This run uses the IHP SG13G2 PDK with a modified .lib file. The gates' delay, capacitance and power values were changed, so the results differ from those of the original IHP SG13G2. The other PDK files (.lef, .gds, wire RC) are unchanged.

--- config.mk ---
export PLATFORM = ihp-sg13g2
export DESIGN_NAME = sim_status_monitor
export DESIGN_NICKNAME = d
export VERILOG_FILES = /design/src/rtl/sim_status_monitor.sv
export SDC_FILE = /design/constraint.sdc
export NUM_CORES = 1
export LEC_CHECK = 0
export BUFFER_PORTS_ARGS = -buffer_cell sg13g2_buf_2
export CORE_UTILIZATION = 30
export DETAILED_ROUTE_END_ITERATION = 12
export LIB_FILES = /design/modified/sg13g2_stdcell_typ_1p20V_25C.lib
export PLACE_DENSITY_LB_ADDON = 0.25
export SLEW_MARGIN = 20
export SYNTH_ARGS = -nofsm -noshare
export SYNTH_HDL_FRONTEND = slang
export SYNTH_SLANG_ARGS = --single-unit
--- constraint.sdc ---
create_clock -name clk -period 4.4 [get_ports clk]
set_input_delay 0.44 -clock clk [delete_from_list [all_inputs] [get_ports clk]]
set_output_delay 0.44 -clock clk [all_outputs]
set_load 0.01 [all_outputs]
--- src/rtl/sim_status_monitor.sv ---
// ============================================================================
// Module   : sim_status_monitor
// Brief    : End-of-test monitor: tohost mailbox, watchdog, hang detector,
//            console byte channel, sticky status flags and run counters.
// Revision : 1.0
// ============================================================================
`default_nettype none

module sim_status_monitor #(
  parameter int unsigned    XLEN           = 64,
  parameter int unsigned    AW             = 64,
  parameter int unsigned    CNT_W          = 32,
  parameter logic [AW-1:0]  TOHOST_ADDR    = AW'(64'h0000_1000),
  parameter logic [AW-1:0]  CONSOLE_ADDR   = AW'(64'h0000_1008),
  parameter int unsigned    TIMEOUT_CYCLES = 10000,
  parameter int unsigned    HANG_CYCLES    = 256
) (
  input  logic              clk,
  input  logic              rst,
  input  logic              st_valid,
  input  logic [AW-1:0]     st_addr,
  input  logic [XLEN-1:0]   st_data,
  input  logic              retire_valid,
  output logic              done,
  output logic              done_pulse,
  output logic              pass,
  output logic              fail,
  output logic              timeout,
  output logic              hang,
  output logic [XLEN-2:0]   fail_code,
  output logic [CNT_W-1:0]  cycle_count,
  output logic [CNT_W-1:0]  instret_count,
  output logic              putc_valid,
  output logic [7:0]        putc_data
);

  localparam bit               c_to_en    = (TIMEOUT_CYCLES != 0);
  localparam bit               c_hang_en  = (HANG_CYCLES != 0);
  localparam logic [CNT_W-1:0] c_to_lim   = c_to_en   ? CNT_W'(TIMEOUT_CYCLES - 1) : '0;
  localparam logic [CNT_W-1:0] c_hang_lim = c_hang_en ? CNT_W'(HANG_CYCLES - 1)    : '0;
  localparam logic [XLEN-1:0]  c_pass_val = XLEN'(1);

  typedef enum logic [2:0] {
    S_RUN     = 3'd0,
    S_PASS    = 3'd1,
    S_FAIL    = 3'd2,
    S_TIMEOUT = 3'd3,
    S_HANG    = 3'd4
  } state_t;

  state_t           r_state;
  state_t           w_next;

  logic             w_in_run;
  logic             w_mbox;
  logic             w_is_pass;
  logic             w_is_fail;
  logic             w_hang_hit;
  logic             w_to_hit;
  logic             w_putc_hit;

  logic             r_done;
  logic             r_done_pulse;
  logic             r_pass;
  logic             r_fail;
  logic             r_timeout;
  logic             r_hang;
  logic [XLEN-2:0]  r_fail_code;
  logic [CNT_W-1:0] r_cycle_count;
  logic [CNT_W-1:0] r_instret_count;
  logic [CNT_W-1:0] r_idle_cnt;
  logic             r_putc_valid;
  logic [7:0]       r_putc_data;

  assign w_in_run   = (r_state == S_RUN);
  assign w_mbox     = st_valid && (st_addr == TOHOST_ADDR);
  // Even-valued mailbox writes are not end-of-test codes and are ignored.
  assign w_is_pass  = w_mbox && (st_data == c_pass_val);
  assign w_is_fail  = w_mbox && st_data[0] && (st_data != c_pass_val);
  assign w_hang_hit = c_hang_en && !retire_valid && (r_idle_cnt == c_hang_lim);
  assign w_to_hit   = c_to_en && (r_cycle_count == c_to_lim);
  assign w_putc_hit = w_in_run && st_valid && (st_addr == CONSOLE_ADDR);

  always_ff @(posedge clk) begin
    if (rst) begin
      r_state <= S_RUN;
    end else begin
      r_state <= w_next;
    end
  end

  always_comb begin
    w_next = r_state;
    if (w_in_run) begin
      if (w_is_pass) begin
        w_next = S_PASS;
      end else if (w_is_fail) begin
        w_next = S_FAIL;
      end else if (w_hang_hit) begin
        w_next = S_HANG;
      end else if (w_to_hit) begin
        w_next = S_TIMEOUT;
      end
    end
  end

  // Flags are only ever set from RUN, so they stay one-hot and sticky.
  always_ff @(posedge clk) begin
    if (rst) begin
      r_done          <= 1'b0;
      r_done_pulse    <= 1'b0;
      r_pass          <= 1'b0;
      r_fail          <= 1'b0;
      r_timeout       <= 1'b0;
      r_hang          <= 1'b0;
      r_fail_code     <= '0;
      r_cycle_count   <= '0;
      r_instret_count <= '0;
      r_idle_cnt      <= '0;
      r_putc_valid    <= 1'b0;
      r_putc_data     <= 8'h00;
    end else begin
      r_done_pulse <= w_in_run && (w_next != S_RUN);
      r_putc_valid <= w_putc_hit;
      if (w_putc_hit) begin
        r_putc_data <= st_data[7:0];
      end
      if (w_in_run) begin
        if (r_cycle_count != '1) begin
          r_cycle_count <= r_cycle_count + 1'b1;
        end
        if (retire_valid && (r_instret_count != '1)) begin
          r_instret_count <= r_instret_count + 1'b1;
        end
        if (retire_valid) begin
          r_idle_cnt <= '0;
        end else if (r_idle_cnt != '1) begin
          r_idle_cnt <= r_idle_cnt + 1'b1;
        end
        if (w_next != S_RUN) begin
          r_done <= 1'b1;
        end
        if (w_next == S_PASS) begin
          r_pass <= 1'b1;
        end
        if (w_next == S_FAIL) begin
          r_fail      <= 1'b1;
          r_fail_code <= st_data[XLEN-1:1];
        end
        if (w_next == S_TIMEOUT) begin
          r_timeout <= 1'b1;
        end
        if (w_next == S_HANG) begin
          r_hang <= 1'b1;
        end
      end
    end
  end

  assign done          = r_done;
  assign done_pulse    = r_done_pulse;
  assign pass          = r_pass;
  assign fail          = r_fail;
  assign timeout       = r_timeout;
  assign hang          = r_hang;
  assign fail_code     = r_fail_code;
  assign cycle_count   = r_cycle_count;
  assign instret_count = r_instret_count;
  assign putc_valid    = r_putc_valid;
  assign putc_data     = r_putc_data;

endmodule

`default_nettype wire

--- ihp-sg13g2_excerpts/config.mk ---
# Excerpt of ihp-sg13g2/config.mk
# The design's config.mk overrides what is set with ?=.
export DONT_USE_CELLS += \
sg13g2_lgcp_1 \
sg13g2_sighold \
sg13g2_slgcp_1 \
sg13g2_dfrbp_2
export MIN_ROUTING_LAYER    ?= Metal2
export MAX_ROUTING_LAYER    ?= Metal5
--- ihp-sg13g2_excerpts/tech.lef ---
# Excerpt of ihp-sg13g2/lef/sg13g2_tech.lef
LAYER Metal1
  TYPE ROUTING ;
  DIRECTION HORIZONTAL ;
  PITCH 0.42 ;
  WIDTH 0.16 ;
END Metal1
LAYER Metal2
  TYPE ROUTING ;
  DIRECTION VERTICAL ;
  PITCH 0.48 ;
  WIDTH 0.20 ;
END Metal2
LAYER Metal3
  TYPE ROUTING ;
  DIRECTION HORIZONTAL ;
  PITCH 0.42 ;
  WIDTH 0.20 ;
END Metal3
LAYER Metal4
  TYPE ROUTING ;
  DIRECTION VERTICAL ;
  PITCH 0.48 ;
  WIDTH 0.20 ;
END Metal4
LAYER Metal5
  TYPE ROUTING ;
  DIRECTION HORIZONTAL ;
  PITCH 0.42 ;
  WIDTH 0.20 ;
END Metal5
# Excerpt of ihp-sg13g2/lef/sg13g2_stdcell.lef
SITE CoreSite
  CLASS CORE ;
  SIZE 0.48 BY 3.78 ;
END CoreSite
--- ihp-sg13g2_excerpts/setRC.tcl ---
# Excerpt of ihp-sg13g2/setRC.tcl
# Resistance in kohm and capacitance in pF, per um of wire. Final timing uses extracted values instead.
set_layer_rc -layer Metal2 -resistance 2.53519E-03 -capacitance 1.69121E-04
set_layer_rc -layer Metal3 -resistance 1.54329E-03 -capacitance 1.82832E-04
set_layer_rc -layer Metal4 -resistance 6.31424E-04 -capacitance 1.66454E-04
set_layer_rc -layer Metal5 -resistance 6.84051E-04 -capacitance 8.57431E-05
set_wire_rc -signal -resistance 2.07259E-03 -capacitance 1.73072E-04
set_wire_rc -clock -resistance 2.48603E-03 -capacitance 1.44812E-04
--- ihp-sg13g2_excerpts/modified/cells.lib ---
/* Modified .lib (not the original IHP SG13G2 values) */
/* Excerpt of the modified library that the flow read. It holds, for a selection of cell families,
   the type with the most instances after synthesis (run 1). It also covers part of the worst setup
   path after synthesis (run 1). Some of that path's arcs have their delay table, with only the
   index points near the path's slews and loads. Further tables are examples, with their first few
   index points only. Other cells, attributes and tables are omitted. */
/* /design/modified/sg13g2_stdcell_typ_1p20V_25C.lib (modified) */
library (sg13g2_stdcell_typ_1p20V_25C) {
  delay_model : table_lookup;
  capacitive_load_unit (1,pf);
  leakage_power_unit : "1pW";
  time_unit : "1ns";
  voltage_unit : "1V";
  nom_voltage : 1.2;
  power_lut_template (POWER_7x7ds1) {
    variable_1 : input_transition_time;
    variable_2 : total_output_net_capacitance;
  }
  lu_table_template (TIMING_DELAY_7x7ds1) {
    variable_1 : input_net_transition;
    variable_2 : total_output_net_capacitance;
  }
  power_lut_template (passive_POWER_7x1ds1) {
    variable_1 : input_transition_time;
  }
  cell (sg13g2_a21oi_1) {
    area : 9.072;
    cell_leakage_power : 42.3565;
    pin (Y) {
      direction : "output";
      function : "!((A1*A2)+B1)";
      timing () {
        related_pin : "A2";
        timing_sense : negative_unate;
        timing_type : combinational;
        cell_rise (TIMING_DELAY_7x7ds1) {
          index_1 ("0.0186, 0.0966");
          index_2 ("0.001, 0.0234, 0.039");
          values ( \
            "0.055495, 0.188316, 0.279566", \
            "0.0839557, 0.221833, 0.313226" \
          );
        }
      }
      internal_power () {
        related_pin : "B1";
        rise_power (POWER_7x7ds1) {
          index_1 ("0.0186, 0.0966, 0.174");
          index_2 ("0.001, 0.0234, 0.039");
          values ( \
            "0.00332922, 0.00399347, 0.00393219", \
            "0.00324097, 0.00362402, 0.00369532", \
            "0.00346959, 0.00351037, 0.00359871" \
          );
        }
      }
    }
    pin (A1) {
      direction : "input";
      capacitance : 0.00325503;
    }
    pin (A2) {
      direction : "input";
      capacitance : 0.00329345;
    }
    pin (B1) {
      direction : "input";
      capacitance : 0.00310855;
    }
  }
  cell (sg13g2_and2_1) {
    area : 9.072;
    cell_leakage_power : 48.1635;
    pin (X) {
      direction : "output";
      function : "(A*B)";
    }
    pin (A) {
      direction : "input";
      capacitance : 0.00246628;
    }
    pin (B) {
      direction : "input";
      capacitance : 0.00246004;
    }
  }
  cell (sg13g2_and4_1) {
    area : 14.5152;
    pin (X) {
      direction : "output";
      function : "(A*B*C*D)";
      timing () {
        related_pin : "B";
        timing_sense : positive_unate;
        timing_type : combinational;
        cell_rise (TIMING_DELAY_7x7ds1) {
          index_1 ("0.0966, 0.174, 0.3294");
          index_2 ("0.001, 0.0234");
          values ( \
            "0.149194, 0.228518", \
            "0.171532, 0.252244", \
            "0.206233, 0.289748" \
          );
        }
      }
    }
    pin (A) {
      direction : "input";
      capacitance : 0.00229868;
    }
    pin (B) {
      direction : "input";
      capacitance : 0.00242092;
    }
    pin (C) {
      direction : "input";
      capacitance : 0.00241645;
    }
    pin (D) {
      direction : "input";
      capacitance : 0.00242418;
    }
  }
  cell (sg13g2_buf_1) {
    area : 7.2576;
    cell_leakage_power : 44.1268;
    pin (X) {
      direction : "output";
      function : "A";
      timing () {
        related_pin : "A";
        timing_sense : positive_unate;
        timing_type : combinational;
        cell_rise (TIMING_DELAY_7x7ds1) {
          index_1 ("0.0186, 0.0966, 0.174");
          index_2 ("0.001, 0.0234, 0.039, 0.0648");
          values ( \
            "0.0362817, 0.08418, 0.11599, 0.168498", \
            "0.0605712, 0.108936, 0.140799, 0.193224", \
            "0.0757652, 0.124669, 0.15647, 0.208984" \
          );
        }
      }
    }
    pin (A) {
      direction : "input";
      capacitance : 0.00226339;
    }
  }
  cell (sg13g2_dfrbpq_1) {
    area : 48.9888;
    cell_leakage_power : 336.941;
    pin (Q) {
      direction : "output";
      function : "IQ";
      timing () {
        related_pin : "CLK";
        timing_sense : non_unate;
        timing_type : rising_edge;
        cell_rise (TIMING_DELAY_7x7ds1) {
          index_1 ("0.0186, 0.0966, 0.174");
          index_2 ("0.001, 0.0234");
          values ( \
            "0.168817, 0.23928", \
            "0.209394, 0.280478", \
            "0.237116, 0.30807" \
          );
        }
      }
    }
    pin (CLK) {
      direction : "input";
      capacitance : 0.00216035;
      internal_power () {
        rise_power (passive_POWER_7x1ds1) {
          index_1 ("0.0186, 0.0966");
          values ( \
            "0.0144713, 0.0139653" \
          );
        }
      }
    }
    pin (D) {
      direction : "input";
      capacitance : 0.0011073;
    }
    pin (RESET_B) {
      direction : "input";
      capacitance : 0.00396759;
    }
    ff (IQ,IQN) {
      clear : "RESET_B'";
      clocked_on : "CLK";
      next_state : "D";
    }
  }
  cell (sg13g2_inv_1) {
    area : 5.4432;
    cell_leakage_power : 32.1316;
    pin (Y) {
      direction : "output";
      function : "!(A)";
      timing () {
        related_pin : "A";
        timing_sense : negative_unate;
        timing_type : combinational;
        cell_rise (TIMING_DELAY_7x7ds1) {
          index_1 ("0.0186, 0.0966");
          index_2 ("0.001, 0.0234");
          values ( \
            "0.0189195, 0.0781051", \
            "0.0366467, 0.117189" \
          );
        }
      }
    }
    pin (A) {
      direction : "input";
      capacitance : 0.0030395;
    }
  }
  cell (sg13g2_mux2_1) {
    area : 18.144;
    cell_leakage_power : 91.1454;
    pin (X) {
      direction : "output";
      function : "(!S*A0)+(S*A1)";
      timing () {
        related_pin : "A0";
        timing_sense : positive_unate;
        timing_type : combinational;
        cell_rise (TIMING_DELAY_7x7ds1) {
          index_1 ("0.0186, 0.0966");
          index_2 ("0.001, 0.0234");
          values ( \
            "0.0824283, 0.156109", \
            "0.119481, 0.193509" \
          );
        }
      }
    }
    pin (A0) {
      direction : "input";
      capacitance : 0.00275274;
    }
    pin (A1) {
      direction : "input";
      capacitance : 0.00285576;
    }
    pin (S) {
      direction : "input";
      capacitance : 0.00499981;
    }
  }
  cell (sg13g2_nand2_1) {
    area : 7.2576;
    cell_leakage_power : 30.8733;
    pin (Y) {
      direction : "output";
      function : "!(A*B)";
      timing () {
        related_pin : "B";
        timing_sense : negative_unate;
        timing_type : combinational;
        cell_fall (TIMING_DELAY_7x7ds1) {
          index_1 ("0.0966, 0.174, 0.3294");
          index_2 ("0.001, 0.0234, 0.039");
          values ( \
            "0.074618, 0.206325, 0.28691", \
            "0.092464, 0.245449, 0.330003", \
            "0.115416, 0.309482, 0.404617" \
          );
        }
      }
      internal_power () {
        related_pin : "B";
        rise_power (POWER_7x7ds1) {
          index_1 ("0.0186, 0.0966, 0.174");
          index_2 ("0.001, 0.0234");
          values ( \
            "0.00368285, 0.0039614", \
            "0.00339483, 0.00370439", \
            "0.00361448, 0.00358796" \
          );
        }
      }
    }
    pin (A) {
      direction : "input";
      capacitance : 0.00297251;
    }
    pin (B) {
      direction : "input";
      capacitance : 0.00306746;
    }
  }
  cell (sg13g2_nor2_1) {
    area : 7.2576;
    cell_leakage_power : 45.6079;
    pin (Y) {
      direction : "output";
      function : "!(A+B)";
    }
    pin (A) {
      direction : "input";
      capacitance : 0.00328393;
    }
    pin (B) {
      direction : "input";
      capacitance : 0.00315258;
    }
  }
  cell (sg13g2_nor3_1) {
    area : 9.072;
    pin (Y) {
      direction : "output";
      function : "!(A+B+C)";
      timing () {
        related_pin : "C";
        timing_sense : negative_unate;
        timing_type : combinational;
        cell_rise (TIMING_DELAY_7x7ds1) {
          index_1 ("0.0966, 0.174");
          index_2 ("0.001, 0.0234, 0.039");
          values ( \
            "0.059946, 0.21399, 0.316852", \
            "0.0722983, 0.236735, 0.339363" \
          );
        }
      }
    }
    pin (A) {
      direction : "input";
      capacitance : 0.00325186;
    }
    pin (B) {
      direction : "input";
      capacitance : 0.00326404;
    }
    pin (C) {
      direction : "input";
      capacitance : 0.00313066;
    }
  }
  cell (sg13g2_o21ai_1) {
    area : 9.072;
    cell_leakage_power : 79.7832;
    pin (Y) {
      direction : "output";
      function : "!((A1+A2)*B1)";
      timing () {
        related_pin : "A1";
        timing_sense : negative_unate;
        timing_type : combinational;
        cell_rise (TIMING_DELAY_7x7ds1) {
          index_1 ("0.0186, 0.0966, 0.174");
          index_2 ("0.001, 0.0234");
          values ( \
            "0.0534732, 0.178902", \
            "0.0762786, 0.204826", \
            "0.0911072, 0.227012" \
          );
        }
      }
    }
    pin (A1) {
      direction : "input";
      capacitance : 0.0028321;
    }
    pin (A2) {
      direction : "input";
      capacitance : 0.0028061;
    }
    pin (B1) {
      direction : "input";
      capacitance : 0.00269609;
    }
  }
  cell (sg13g2_or2_1) {
    area : 9.072;
    cell_leakage_power : 42.5112;
    pin (X) {
      direction : "output";
      function : "(A+B)";
      timing () {
        related_pin : "A";
        timing_sense : positive_unate;
        timing_type : combinational;
        cell_rise (TIMING_DELAY_7x7ds1) {
          index_1 ("0.0186, 0.0966, 0.174");
          index_2 ("0.001, 0.0234, 0.039");
          values ( \
            "0.059185, 0.128458, 0.174063", \
            "0.0982069, 0.168029, 0.21369", \
            "0.123372, 0.194107, 0.239724" \
          );
        }
      }
    }
    pin (A) {
      direction : "input";
      capacitance : 0.00249344;
    }
    pin (B) {
      direction : "input";
      capacitance : 0.00232009;
    }
  }
  cell (sg13g2_tiehi) {
    area : 7.2576;
    cell_leakage_power : 42.9689;
    pin (L_HI) {
      direction : "output";
      function : "1";
    }
  }
  cell (sg13g2_xnor2_1) {
    area : 14.5152;
    cell_leakage_power : 151.918;
    pin (Y) {
      direction : "output";
      function : "!(A^B)";
      timing () {
        related_pin : "A";
        timing_sense : non_unate;
        timing_type : combinational;
        cell_rise (TIMING_DELAY_7x7ds1) {
          index_1 ("0.0186, 0.0966, 0.174");
          index_2 ("0.001, 0.0234");
          values ( \
            "0.0462367, 0.158453", \
            "0.0696471, 0.185796", \
            "0.0841901, 0.209412" \
          );
        }
      }
    }
    pin (A) {
      direction : "input";
      capacitance : 0.004385;
    }
    pin (B) {
      direction : "input";
      capacitance : 0.00396888;
    }
  }
}
(results with the modified .lib)
After elaboration in Yosys (flattened, before gate mapping)
Cells that the tools add are included.
{"block": "totals", "regBits": 177, "in_bits": 132, "output_inout_bits": 142, "elab_cells": 57}
{"block": "op_classes", "n_addsub": 3, "eq_ne": 13, "mux": 7, "reduce_logical": 21}
{"op": "64-bit by 13-bit == test with 1-bit output (second input constant)", "count": 2}
{"op": "32-bit by 1-bit adder with 32-bit output (second input constant)", "count": 3}
{"op": "32-bit != test (second input constant)", "count": 3}
{"op": "64-bit by 1-bit == test with 1-bit output (second input constant)", "count": 1}
{"op": "32-bit two-way mux", "count": 2}
{"op": "64-bit by 1-bit != test with 1-bit output (second input constant)", "count": 1}
{"op": "32-bit by 14-bit == test with 1-bit output (second input constant)", "count": 1}
{"op": "32-bit by 8-bit == test with 1-bit output (second input constant)", "count": 1}
{"op": "2-bit AND reduction", "count": 8}
{"op": "3-bit two-way mux", "count": 5}
{"op": "1-bit logical AND", "count": 9}
{"op": "3-bit by 2-bit == test with 1-bit output (second input constant)", "count": 2}
{"op": "3-bit by 1-bit == test with 1-bit output (second input constant)", "count": 1}
{"op": "3-bit == test (second input constant)", "count": 1}
{"op": "3-bit logical NOT", "count": 1}
{"op": "3-bit nonzero test", "count": 1}
{"op": "2-bit nonzero test", "count": 1}
{"op": "1-bit logical NOT", "count": 1}

Depth between registers and ports, before layout
Gate-level depths: netlist (run 1).
{"block": "depth", "depth_word": 9, "mapped_depth": 9, "ltp_nobuf": 6}

Worst setup path before layout (run 1)
OpenSTA, ideal clock, no wires.
{"block": "synth_path", "kind": "input port to flip-flop", "start": "input st_addr[36]", "end": "register r_fail_code[0], in the netlist fail_code[0]", "setup_time_ns": 0.135, "t_arrival_ns": 1.423, "path_slack_ns": 2.843, "path_stages": 8, "path_buffers": 2, "path_cell_list": "nor4_1 nand4_1 nor3_1 and4_1 buf_1 buf_1 nand2_1 a21oi_1"}
{"block": "synth_via", "elab_chain_len": 9}
{"item": "start: declaration", "line_no": "21", "rtl": "input logic [AW-1:0] st_addr,"}
{"item": "64-bit by 13-bit == test with 1-bit output *", "line_no": "76", "rtl": "assign w_mbox = st_valid && (st_addr == TOHOST_ADDR);"}
{"item": "1-bit logical AND *", "line_no": "76"}
{"item": "1-bit logical AND (2 in series)", "line_no": "79", "rtl": "assign w_is_fail = w_mbox && st_data[0] && (st_data != c_pass_val);"}
{"item": "3-bit two-way mux", "line_no": "97", "rtl": "end else if (w_is_fail) begin"}
{"item": "3-bit two-way mux *", "line_no": "95", "rtl": "if (w_is_pass) begin"}
{"item": "3-bit two-way mux *", "line_no": "94", "rtl": "if (w_in_run) begin"}
{"item": "3-bit by 2-bit == test with 1-bit output *", "line_no": "146", "rtl": "if (w_next == S_FAIL) begin"}
{"item": "2-bit AND reduction (no line) *"}
{"item": "end signal: assignment", "line_no": "148", "rtl": "r_fail_code <= st_data[XLEN-1:1];"}
{"item": "end: declaration", "line_no": "68", "rtl": "logic [XLEN-2:0] r_fail_code;"}
Every way passes the cells marked *; elsewhere a longest branch is shown, timed or not.
A chain may end at the register's enable or synchronous reset.

Worst setup path in the final report (run 1)
{"block": "layout_path", "start": "input st_addr[36]", "end": "register r_fail_code[60], in the netlist fail_code[60]"}
The elaborated chain is that of the path after synthesis.

Cells and area after synthesis (run 1), for the excerpt's cell types
{"cell": "dfrbpq_1", "count": 177, "area_um2": 8671.0}
{"cell": "nand2_1", "count": 170, "area_um2": 1233.8}
{"cell": "a21oi_1", "count": 98, "area_um2": 889.1}
{"cell": "nor2_1", "count": 84, "area_um2": 609.6}
{"cell": "buf_1", "count": 83, "area_um2": 602.4}
{"cell": "xnor2_1", "count": 38, "area_um2": 551.6}
{"cell": "nor3_1", "count": 36, "area_um2": 326.6}
{"cell": "inv_1", "count": 35, "area_um2": 190.5}
{"cell": "o21ai_1", "count": 29, "area_um2": 263.1}
{"cell": "and2_1", "count": 28, "area_um2": 254.0}
{"cell": "and4_1", "count": 18, "area_um2": 261.3}
{"cell": "mux2_1", "count": 14, "area_um2": 254.0}
{"cell": "or2_1", "count": 8, "area_um2": 72.6}
{"cell": "tiehi", "count": 1, "area_um2": 7.3}
{"cell": "other types (16)", "count": 228, "area_um2": 2563.7}
{"cell": "all cells", "count": 1047, "area_um2": 16750.5}

Slew, load and delay along the worst setup path after synthesis (run 1)
OpenSTA, ideal clock, no wires.
{"block": "synth_launch", "kind": "input port to flip-flop", "input_arrival_ns": 0.4400}
{"cell": "nor4_1", "pins": "A->Y", "edges": "fall->rise", "in_slew_ns": 0.0000, "load_cap_pF": 0.0032, "cell_delay_ns": 0.1022, "out_arrival_ns": 0.5422}
{"cell": "nand4_1", "pins": "D->Y", "edges": "rise->fall", "in_slew_ns": 0.0872, "load_cap_pF": 0.0062, "cell_delay_ns": 0.1850, "out_arrival_ns": 0.7272}
{"cell": "nor3_1", "pins": "C->Y", "edges": "fall->rise", "in_slew_ns": 0.1415, "load_cap_pF": 0.0136, "cell_delay_ns": 0.1570, "out_arrival_ns": 0.8842}
{"cell": "and4_1", "pins": "B->X", "edges": "rise->rise", "in_slew_ns": 0.1620, "load_cap_pF": 0.0023, "cell_delay_ns": 0.1727, "out_arrival_ns": 1.0569}
{"cell": "buf_1", "pins": "A->X", "edges": "rise->rise", "in_slew_ns": 0.0364, "load_cap_pF": 0.0233, "cell_delay_ns": 0.0897, "out_arrival_ns": 1.1465}
{"cell": "buf_1", "pins": "A->X", "edges": "rise->rise", "in_slew_ns": 0.0755, "load_cap_pF": 0.0319, "cell_delay_ns": 0.1196, "out_arrival_ns": 1.2661}
{"cell": "nand2_1", "pins": "B->Y", "edges": "rise->fall", "in_slew_ns": 0.1008, "load_cap_pF": 0.0032, "cell_delay_ns": 0.0889, "out_arrival_ns": 1.3550}
{"cell": "a21oi_1", "pins": "A2->Y", "edges": "fall->rise", "in_slew_ns": 0.0502, "load_cap_pF": 0.0011, "cell_delay_ns": 0.0676, "out_arrival_ns": 1.4226}
{"block": "synth_capture", "t_arrival_ns": 1.4226, "required_time_ns": 4.2655, "path_slack_ns": 2.8429}

(results with the modified .lib)
==> flow_metrics.env, run 1 <==
export IMPL_cp_max_fo=8
export IMPL_reg2reg_from="cycle_count[7]"
export IMPL_synthToLayoutAreaGrowth_pct=31.2
export IMPL_ys_types=30
export IMPL_slowest_stage="nand4_1"
export IMPL_cts_sinks=177
export IMPL_diodes=0
export IMPL_pin_count=274
export IMPL_clock_latency_ns=0.26
export IMPL_crit_required_ns=4.52
export IMPL_core_area_um2=55200
export IMPL_avgSynthCellArea_um2=16.0
export IMPL_syn_instance_count=1047
export IMPL_crit_top_cell="buf_1"
export IMPL_drt_initial_drc_count=356
export IMPL_via_count=8662
export IMPL_min_path_type="reg -> reg"
export IMPL_slew_headroom=0.795
export IMPL_drc=0
export IMPL_status="complete, but fails checks"
export IMPL_cp_end_kind="register"
export IMPL_report_final_slew_viol_count=0
export IMPL_holdBufCountCts=0
export IMPL_critPathArrivalTime_ns=2.21
export IMPL_r2r_setup_slack_ns=2.49
export IMPL_hold_slack_ns=0.304
export IMPL_dieHeight_um=271
export IMPL_die_area_um2=73600
export IMPL_regArea_um2=8670
export IMPL_netlist_area_um2=16800
export IMPL_hold_depth=2
export IMPL_startpoint_type="input pin"
export IMPL_gp_congestion=0.587
export IMPL_cts_made_buffers=49
export IMPL_start_util=0.303
export IMPL_slowest_delay_ns=0.52
export IMPL_ys_ff_latch=177
export IMPL_violations="fanout limit"
export IMPL_finalClockSkew_ns=0.00765
export IMPL_period_share=0.474
export IMPL_postCtsSetupRepairBufs=0
export IMPL_r2r_cells=7
export IMPL_cap_violations=0
export IMPL_synth_flop_cell="dfrbpq_1"
export IMPL_grt_pass1_vias=9071
export IMPL_final_cell_mix="buf_2 (273), dfrbpq_1 (177), tiehi (177)"
export IMPL_clk_pin_slew_ns=0.02
export IMPL_die_x_um=271
export IMPL_cts_tree="done"
export IMPL_crit_buf_inv=5
export IMPL_cts_root_buf="buf_8"
export IMPL_yosys_warnings=1
export IMPL_port_buffers=273
export IMPL_cts_resized_gates=0
export IMPL_htree_levels=5
export IMPL_rsz0062_at_grt="false"
export IMPL_rr_endpoint="cycle_count[31]"
export IMPL_drt_wl_total_mm=42.1
export IMPL_endpoint="fail_code[60]"
export IMPL_ys_seq_area_frac=0.518
export IMPL_crit_family="simple AND/OR/NAND/NOR gates"
export IMPL_routed_via_density=5.62
export IMPL_multi_input_area_um2=7280
export IMPL_grt_max_degree=17
export IMPL_cp_cell_sequence="buf_2 > nor4_1 > nand4_1 > nor3_1 > nand4_1 > buf_1 > buf_1 > buf_1 > buf_1 > nand2_1 > a21oi_1"
export IMPL_worst_pin_slew_ns=0.514
export IMPL_grt_pass1_wl_mm=62.9
export IMPL_post_route_util=0.398
export IMPL_cellPowerDensity_nw_per_um2=235
export IMPL_row_count=62
export IMPL_clockBufferDepth=3
export IMPL_drv_fanout=1
export IMPL_nets=1660
export IMPL_setup_tns_ns=0
export IMPL_track_usage=0.0739
export IMPL_first_pass_iters=5
export IMPL_path_class="in -> reg"
export IMPL_critical_path_depth=11
export IMPL_vdd_ir_drop_worst_uv=4840
export IMPL_leakage_nw=1540
export IMPL_hold_viol=0
export IMPL_routedWlPerCell_um=27.3
export IMPL_post_route_min_period_ns=2.08
export IMPL_num_fill_cells=3550
export IMPL_ant_nets=0
export IMPL_finalSetupViolCount=0
export IMPL_final_common_cell="buf_2"
export IMPL_max_clock_freq_mhz=480
export IMPL_antenna_found_initial=0
export IMPL_grt_overflow_total=0
export IMPL_critPathLaunch="st_addr[36]"
export IMPL_drive_gt1_frac=0.212
export IMPL_dp_hpwl_mm=34.3
export IMPL_tap_cells=0
[tightest hold or removal path, stage by stage, from the launching register on]
cell      delay [ns]
dfrbpq_1        0.18
inv_1           0.03
a21oi_1         0.05
[final cells by class]
| class | instances | area share |
|---|---|---|
| clock buffers | 64 | 0.0734 |
| inverters | 35 | 0.00867 |
| multi-input cells | 751 | 0.331 |
| flip-flops and latches | 177 | 0.395 |
| tie cells | 177 | 0.0584 |
| repair buffers | 337 | 0.134 |
[sequential cells by signal, indices dropped and copies added, names as in the netlist]
register / flops
hang: 1
putc_valid: 1
r_state: 3
putc_data: 8
r_idle_cnt: 32
fail: 1
instret_count: 32
timeout: 1
cycle_count: 32
done: 1
done_pulse: 1
pass: 1
fail_code: 63
[report_power, final]
part	switching [mW]	total (mW)	internal (mW)
Combinational	0.0640	0.129	0.0644
Sequential	0.00441	2.87	2.87
Clock	0.494	2.16	1.67
[Yosys cell counts (all sizes together) (18+ instances only)]
cell type	instances	area, µm²
inv	35	191
nor4	64	719
dfrbpq	177	8670
nand3	46	417
a21oi	98	889
o21ai	29	263
buf	83	602
and2	28	254
nand2	170	1230
xnor2	38	552
nor3	36	327
nand4	50	544
xor2	22	319
nor2	85	621
and4	18	261
[cells by family (layout without fill, tap and decap cells)]
logic type | count (synthesis) | count (layout) | share of synthesized area
compound gates | 139 | 139 | 0.0780
xor+xnor | 60 | 60 | 0.0520
buf+inv | 118 | 436 | 0.0473
other cells | 1 | 177 | 0.000433
mux | 14 | 14 | 0.0152
flops | 177 | 177 | 0.518
simple gates | 538 | 538 | 0.289
[layer usage]
layer / share of wire / global-route usage / wire [µm] / up-vias
Metal4: 0.020 / 0.000643 / 833 / 4
Metal3: 0.46 / 0.125 / 19200 / 146
Metal2: 0.52 / 0.175 / 22100 / 3939
Metal1: - / - / - / 4573
Metal5: 0.00047 / 0 / 20 / -
[worst min path at each step]
stage / start / end / slack (ns)
2_1_floorplan: r_idle_cnt[3] / r_idle_cnt[3] / 0.28
3_3_place_gp: done / done / 0.29
3_5_place_dp: hang / hang / 0.30
4_1_cts: fail / fail / 0.31
5_1_grt: st_addr[3] / putc_valid / 0.32
6_report: hang / hang / 0.30
[through the flow]
stage | cells | area (µm²) | power, mW | worst slack [ns]
3_5_place_dp | 1477 | 20400 | 3.02 | 2.00
6_report | 1541 | 22000 | 5.17 | 2.32
5_1_grt | 1541 | 22000 | 5.28 | 2.08
4_1_cts | 1541 | 22000 | 5.20 | 2.29
2_1_floorplan | 1223 | 18000 | 2.94 | 2.84
3_3_place_gp | 1477 | 20400 | 3.02 | 2.10
No activity file was read; power rests on OpenSTA's default activity.
==> inputs of run 2 (changes only) <==
- clock period: 4.4 -> 1.7 ns (I/O delays scaled with it)
(results with the modified .lib)
==> run 2 against run 1 <==
First-iteration DRC count increased by 8.1%; the run still ends with fanout limit unresolved; core utilization rose by 0.74 points; sequential share of layout area down 0.72 points; cell area rose by 1.9%; wire length up 1.7%; highest routed layer unchanged; critical path depth is 5 lower; via count grew 1.7%; total power increased to 2.6 times the previous value; combinational power rose to 2.6 times the previous value; clock-buffer cell count unchanged.
==> flow_metrics.env, run 2 (synthesis gave the netlist of run 1 again) <==
export IMPL_status="complete, but fails checks"
export IMPL_violations="fanout limit"
export IMPL_drive_gt1_frac=0.210
export IMPL_report_final_slew_viol_count=0
export IMPL_cts_resized_gates=0
export IMPL_post_route_min_period_ns=1.56
export IMPL_dieHeight_um=271
export IMPL_worst_pin_slew_ns=0.296
export IMPL_stdcell_count=1595
export IMPL_grt_pass1_vias=9405
export IMPL_critPathArrivalTime_ns=1.69
export IMPL_rsz0062_at_grt="false"
export IMPL_via_count=8812
export IMPL_cellPowerDensity_nw_per_um2=599
export IMPL_pin_count=274
export IMPL_nets=1714
export IMPL_leakage_nw=1510
export IMPL_setup_tns_ns=0
export IMPL_drt_initial_drc_count=385
export IMPL_synthToLayoutAreaGrowth_pct=33.7
export IMPL_final_cell_mix="buf_2 (282), dfrbpq_1 (177), tiehi (177)"
export IMPL_hold_depth=2
export IMPL_clk_pin_slew_ns=0.02
export IMPL_start_util=0.303
export IMPL_die_area_um2=73600
export IMPL_max_clock_freq_mhz=641
export IMPL_drt_wl_total_mm=42.9
export IMPL_die_x_um=271
export IMPL_period_share=0.917
export IMPL_hold_viol=0
export IMPL_cts_made_buffers=49
export IMPL_track_usage=0.0760
export IMPL_final_common_cell="buf_2"
export IMPL_gr_usage_metal3=0.127
export IMPL_dp_hpwl_mm=34.9
export IMPL_num_fill_cells=3578
export IMPL_first_pass_iters=4
export IMPL_placedCellCount=1531
export IMPL_holdBufCountCts=0
export IMPL_clockBufferDepth=3
export IMPL_crit_required_ns=1.83
export IMPL_routedWlPerCell_um=26.9
export IMPL_finalSetupViolCount=0
export IMPL_tap_cells=0
export IMPL_row_count=62
export IMPL_antenna_found_initial=0
export IMPL_htree_levels=5
export IMPL_top_usage_layer="Metal2"
export IMPL_cp_max_fo=7
export IMPL_ant_nets=0
export IMPL_grt_overflow_total=0
export IMPL_drc=0
export IMPL_cts_tree="done"
export IMPL_cp_end_kind="register"
export IMPL_finalClockSkew_ns=0.00610
export IMPL_cts_sinks=177
export IMPL_diodes=0
export IMPL_grt_use_metal4=0
export IMPL_port_buffers=273
export IMPL_vdd_ir_drop_worst_uv=11100
export IMPL_grt_max_degree=17
export IMPL_r2r_cells=6
export IMPL_slew_headroom=0.882
export IMPL_use_metal2=0.182
export IMPL_grt_pass1_wl_mm=65.0
export IMPL_path_class="reg -> reg"
export IMPL_cts_root_buf="buf_8"
export IMPL_drv_fanout=1
export IMPL_min_path_type="in -> reg"
export IMPL_routed_via_density=5.52
export IMPL_core_area_um2=55200
export IMPL_clock_latency_ns=0.26
export IMPL_startpoint_type="register"
export IMPL_cap_violations=0
export IMPL_postCtsSetupRepairBufs=0
export IMPL_gp_congestion=0.592
export IMPL_largest_register_ffs=63
run 2: cell count changes in the layout (fill, tap and decap cells not counted), sizes merged:
cell  change
buf      +54
run 2: routing by layer:
metal   vias up  wire [µm]
Metal5        -         38
Metal4        4        808
Metal3      136      19400
Metal2     3999      22600
Metal1     4673          -
run 2: cell type report:
type	instances	area (µm²)	share of cell area
Sequential cell	177	8670	0.387
Timing Repair Buffer	391	3350	0.150
Inverter	35	191	0.00851
Clock buffer	64	1610	0.0720
Multi-Input combinational cell	751	7280	0.325
Tie cell	177	1280	0.0574
run 2: power by group:
part	total, mW	switching [mW]	internal [mW]
registers	7.44	0.0110	7.43
logic	0.333	0.164	0.169
clock network	5.64	1.32	4.32
total	13.4	1.49	11.9
run 2: worst paths after layout:
kind                       start              end  slack, ns
setup / recovery  cycle_count[6]  cycle_count[16]       0.14
hold / removal        st_addr[3]       putc_valid       0.08
setup reg to reg  cycle_count[6]  cycle_count[16]       0.14
hold reg to reg             fail             fail       0.30
run 2: worst max-delay path, stage by stage, from the launching register on:
cell	delay (ns)
dfrbpq_1	0.24
nand4_1	0.28
nor4_2	0.25
nand3_1	0.25
nor2_2	0.11
nand3_1	0.13
mux2_1	0.16
run 2: stage by stage:
stage | setup WS [ns] | total power [mW] | hold WS [ns] | instance area (µm²) | util
CTS | 0.151 | 13.5 | 0.0555 | 22400 | 0.405
floorplan | 0.201 | 7.60 | 0.263 | 18000 | -
global route | 0.00160 | 13.7 | 0.0519 | 22400 | 0.405
global placement | -0.00441 | 7.81 | 0.297 | 20800 | 0.376
detailed placement | -0.0353 | 7.81 | 0.303 | 20800 | 0.376
finish | 0.141 | 13.4 | 0.0769 | 22400 | 0.405
==> inputs of run 3 (changes only) <==
- ABC_AREA: default -> 0
- PLACE_DENSITY: default -> 0.55
- PLACE_DENSITY_LB_ADDON: 0.25 -> default
(results with the modified .lib)
==> run 3 against run 2 <==
The run still ends with fanout limit unresolved; core utilization increased by 0.11 points; sequential share of layout area down 0.10 points; clock power is essentially flat; clock-buffer cell count unchanged; flip-flop and latch count stayed put; combinational power is 1% higher; worst hold slack worse by 0.023 ns; worst setup slack worse by 0.039 ns.
==> flow_metrics.env, run 3 (synthesis gave the netlist of run 1 again) <==
export IMPL_finalClockSkew_ns=0.00543
export IMPL_drv_fanout=1
export IMPL_antenna_found_initial=0
export IMPL_placedCellCount=1533
export IMPL_row_count=62
export IMPL_reg2reg_from="r_idle_cnt[8]"
export IMPL_metal4WireLength_um=865
export IMPL_num_fill_cells=3536
export IMPL_leakage_nw=1520
export IMPL_nets=1719
export IMPL_drc=0
export IMPL_first_pass_iters=4
export IMPL_status="complete, but fails checks"
export IMPL_pin_count=274
export IMPL_report_final_slew_viol_count=0
export IMPL_worst_pin_slew_ns=0.333
export IMPL_cts_root_buf="buf_8"
export IMPL_cts_sinks=177
export IMPL_wirelength_metal2_mm=23.0
export IMPL_cp_max_fo=6
export IMPL_clockBufferDepth=3
export IMPL_htree_levels=5
export IMPL_r2r_setup_slack_ns=0.10
export IMPL_drt_wl_total_mm=43.6
export IMPL_r2r_cells=8
export IMPL_core_area_um2=55200
export IMPL_holdBufCountCts=0
export IMPL_crit_required_ns=1.83
export IMPL_path_class="reg -> reg"
export IMPL_cts_made_buffers=49
export IMPL_ant_nets=0
export IMPL_clk_pin_slew_ns=0.02
export IMPL_drt_initial_drc_count=407
export IMPL_clock_latency_ns=0.26
export IMPL_cp_end_kind="register"
export IMPL_tap_cells=0
export IMPL_rsz0062_at_grt="false"
export IMPL_violations="fanout limit"
export IMPL_vdd_ir_drop_worst_uv=11400
export IMPL_hold_depth=2
export IMPL_final_cell_mix="buf_2 (282), dfrbpq_1 (177), tiehi (177)"
export IMPL_highest_layer="Metal4"
export IMPL_track_usage=0.0767
export IMPL_hold_viol=0
export IMPL_die_x_um=271
export IMPL_final_common_cell="buf_2"
export IMPL_grt_max_degree=17
export IMPL_cap_violations=0
export IMPL_start_util=0.303
export IMPL_dieHeight_um=271
export IMPL_min_path_type="in -> reg"
export IMPL_finalSetupViolCount=0
export IMPL_dp_hpwl_mm=35.6
export IMPL_post_route_min_period_ns=1.60
export IMPL_grt_pass1_vias=9221
export IMPL_setup_tns_ns=0
export IMPL_port_buffers=273
export IMPL_via_count=8884
export IMPL_grt_pass1_wl_mm=65.0
export IMPL_cts_tree="done"
export IMPL_diodes=0
export IMPL_wl_metal3_mm=19.8
export IMPL_cellPowerDensity_nw_per_um2=596
export IMPL_holdPathEnd="done"
export IMPL_rr_endpoint="r_state[0]"
export IMPL_cts_resized_gates=0
export IMPL_slew_headroom=0.867
export IMPL_grt_overflow_total=0
export IMPL_synthToLayoutAreaGrowth_pct=34.0
export IMPL_period_share=0.940
export IMPL_die_area_um2=73600
export IMPL_worst_slack_ns=0.101
export IMPL_stdcell_count=1600
export IMPL_routedWlPerCell_um=27.3
export IMPL_critPathArrivalTime_ns=1.73
export IMPL_gp_congestion=0.592
export IMPL_hold_start="rst"
export IMPL_startpoint_type="register"
export IMPL_drive_gt1_frac=0.211
export IMPL_largest_register_ffs=63
export IMPL_max_clock_freq_mhz=626
export IMPL_preCtsSetupSlack_ns=0.0573
export IMPL_routed_via_density=5.55
[run 3: final cells by class]
cell class	count	area, µm²	share of cell area
clock buffer	64	1610	0.0719
inverter	35	191	0.00849
multi-input combinational	751	7280	0.324
sequential	177	8670	0.386
tie	177	1280	0.0572
timing repair buffer	396	3410	0.152
[run 3: worst max path at each step]
stage	startpoint	endpoint	slack, ns	depth (start not counted)
global route	r_idle_cnt[8]	r_state[0]	0.02	8
global placement	st_addr[36]	fail_code[54]	0.05	10
CTS	r_idle_cnt[8]	r_state[0]	0.13	8
floorplan	cycle_count[6]	cycle_count[16]	0.20	6
finish	r_idle_cnt[8]	r_state[0]	0.10	8
detailed placement	st_addr[36]	fail_code[54]	0.06	10
[run 3: what timing repair did]
item,4_1_cts,5_1_grt
setup buffers,0,3
endpoints found under the hold margin,0,0
endpoints found under the setup margin,0,1
[run 3: layer usage]
metal / global-route usage / vias up
Metal4: 0.00199 / 0
Metal3: 0.130 / 124
Metal2: 0.179 / 4073
Metal5: 0 / -
Metal1: - / 4687
[run 3: worst max-delay path: stages (launching register included)]
cell      delay [ns]
dfrbpq_1        0.23
buf_1           0.08
nor4_1          0.15
nand4_1         0.29
nor4_1          0.27
nand3b_1        0.21
buf_1           0.09
mux2_1          0.10
o21ai_1         0.04
[run 3: stage by stage]
stage / cell area (µm²) / power, mW / utilization / hold WS [ns]
2_1_floorplan: 18000 / 7.60 / - / 0.263
3_3_place_gp: 20800 / 7.81 / 0.377 / 0.292
3_5_place_dp: 20800 / 7.81 / 0.377 / 0.302
4_1_cts: 22400 / 13.5 / 0.406 / 0.0283
5_1_grt: 22400 / 13.7 / 0.406 / 0.0336
6_report: 22400 / 13.4 / 0.406 / 0.0540
[run 3: power by group]
group          total (mW)  switching [mW]  internal, mW
logic               0.337           0.167         0.170
registers            7.44          0.0101          7.43
clock network        5.61            1.29          4.32
total                13.4            1.46          11.9
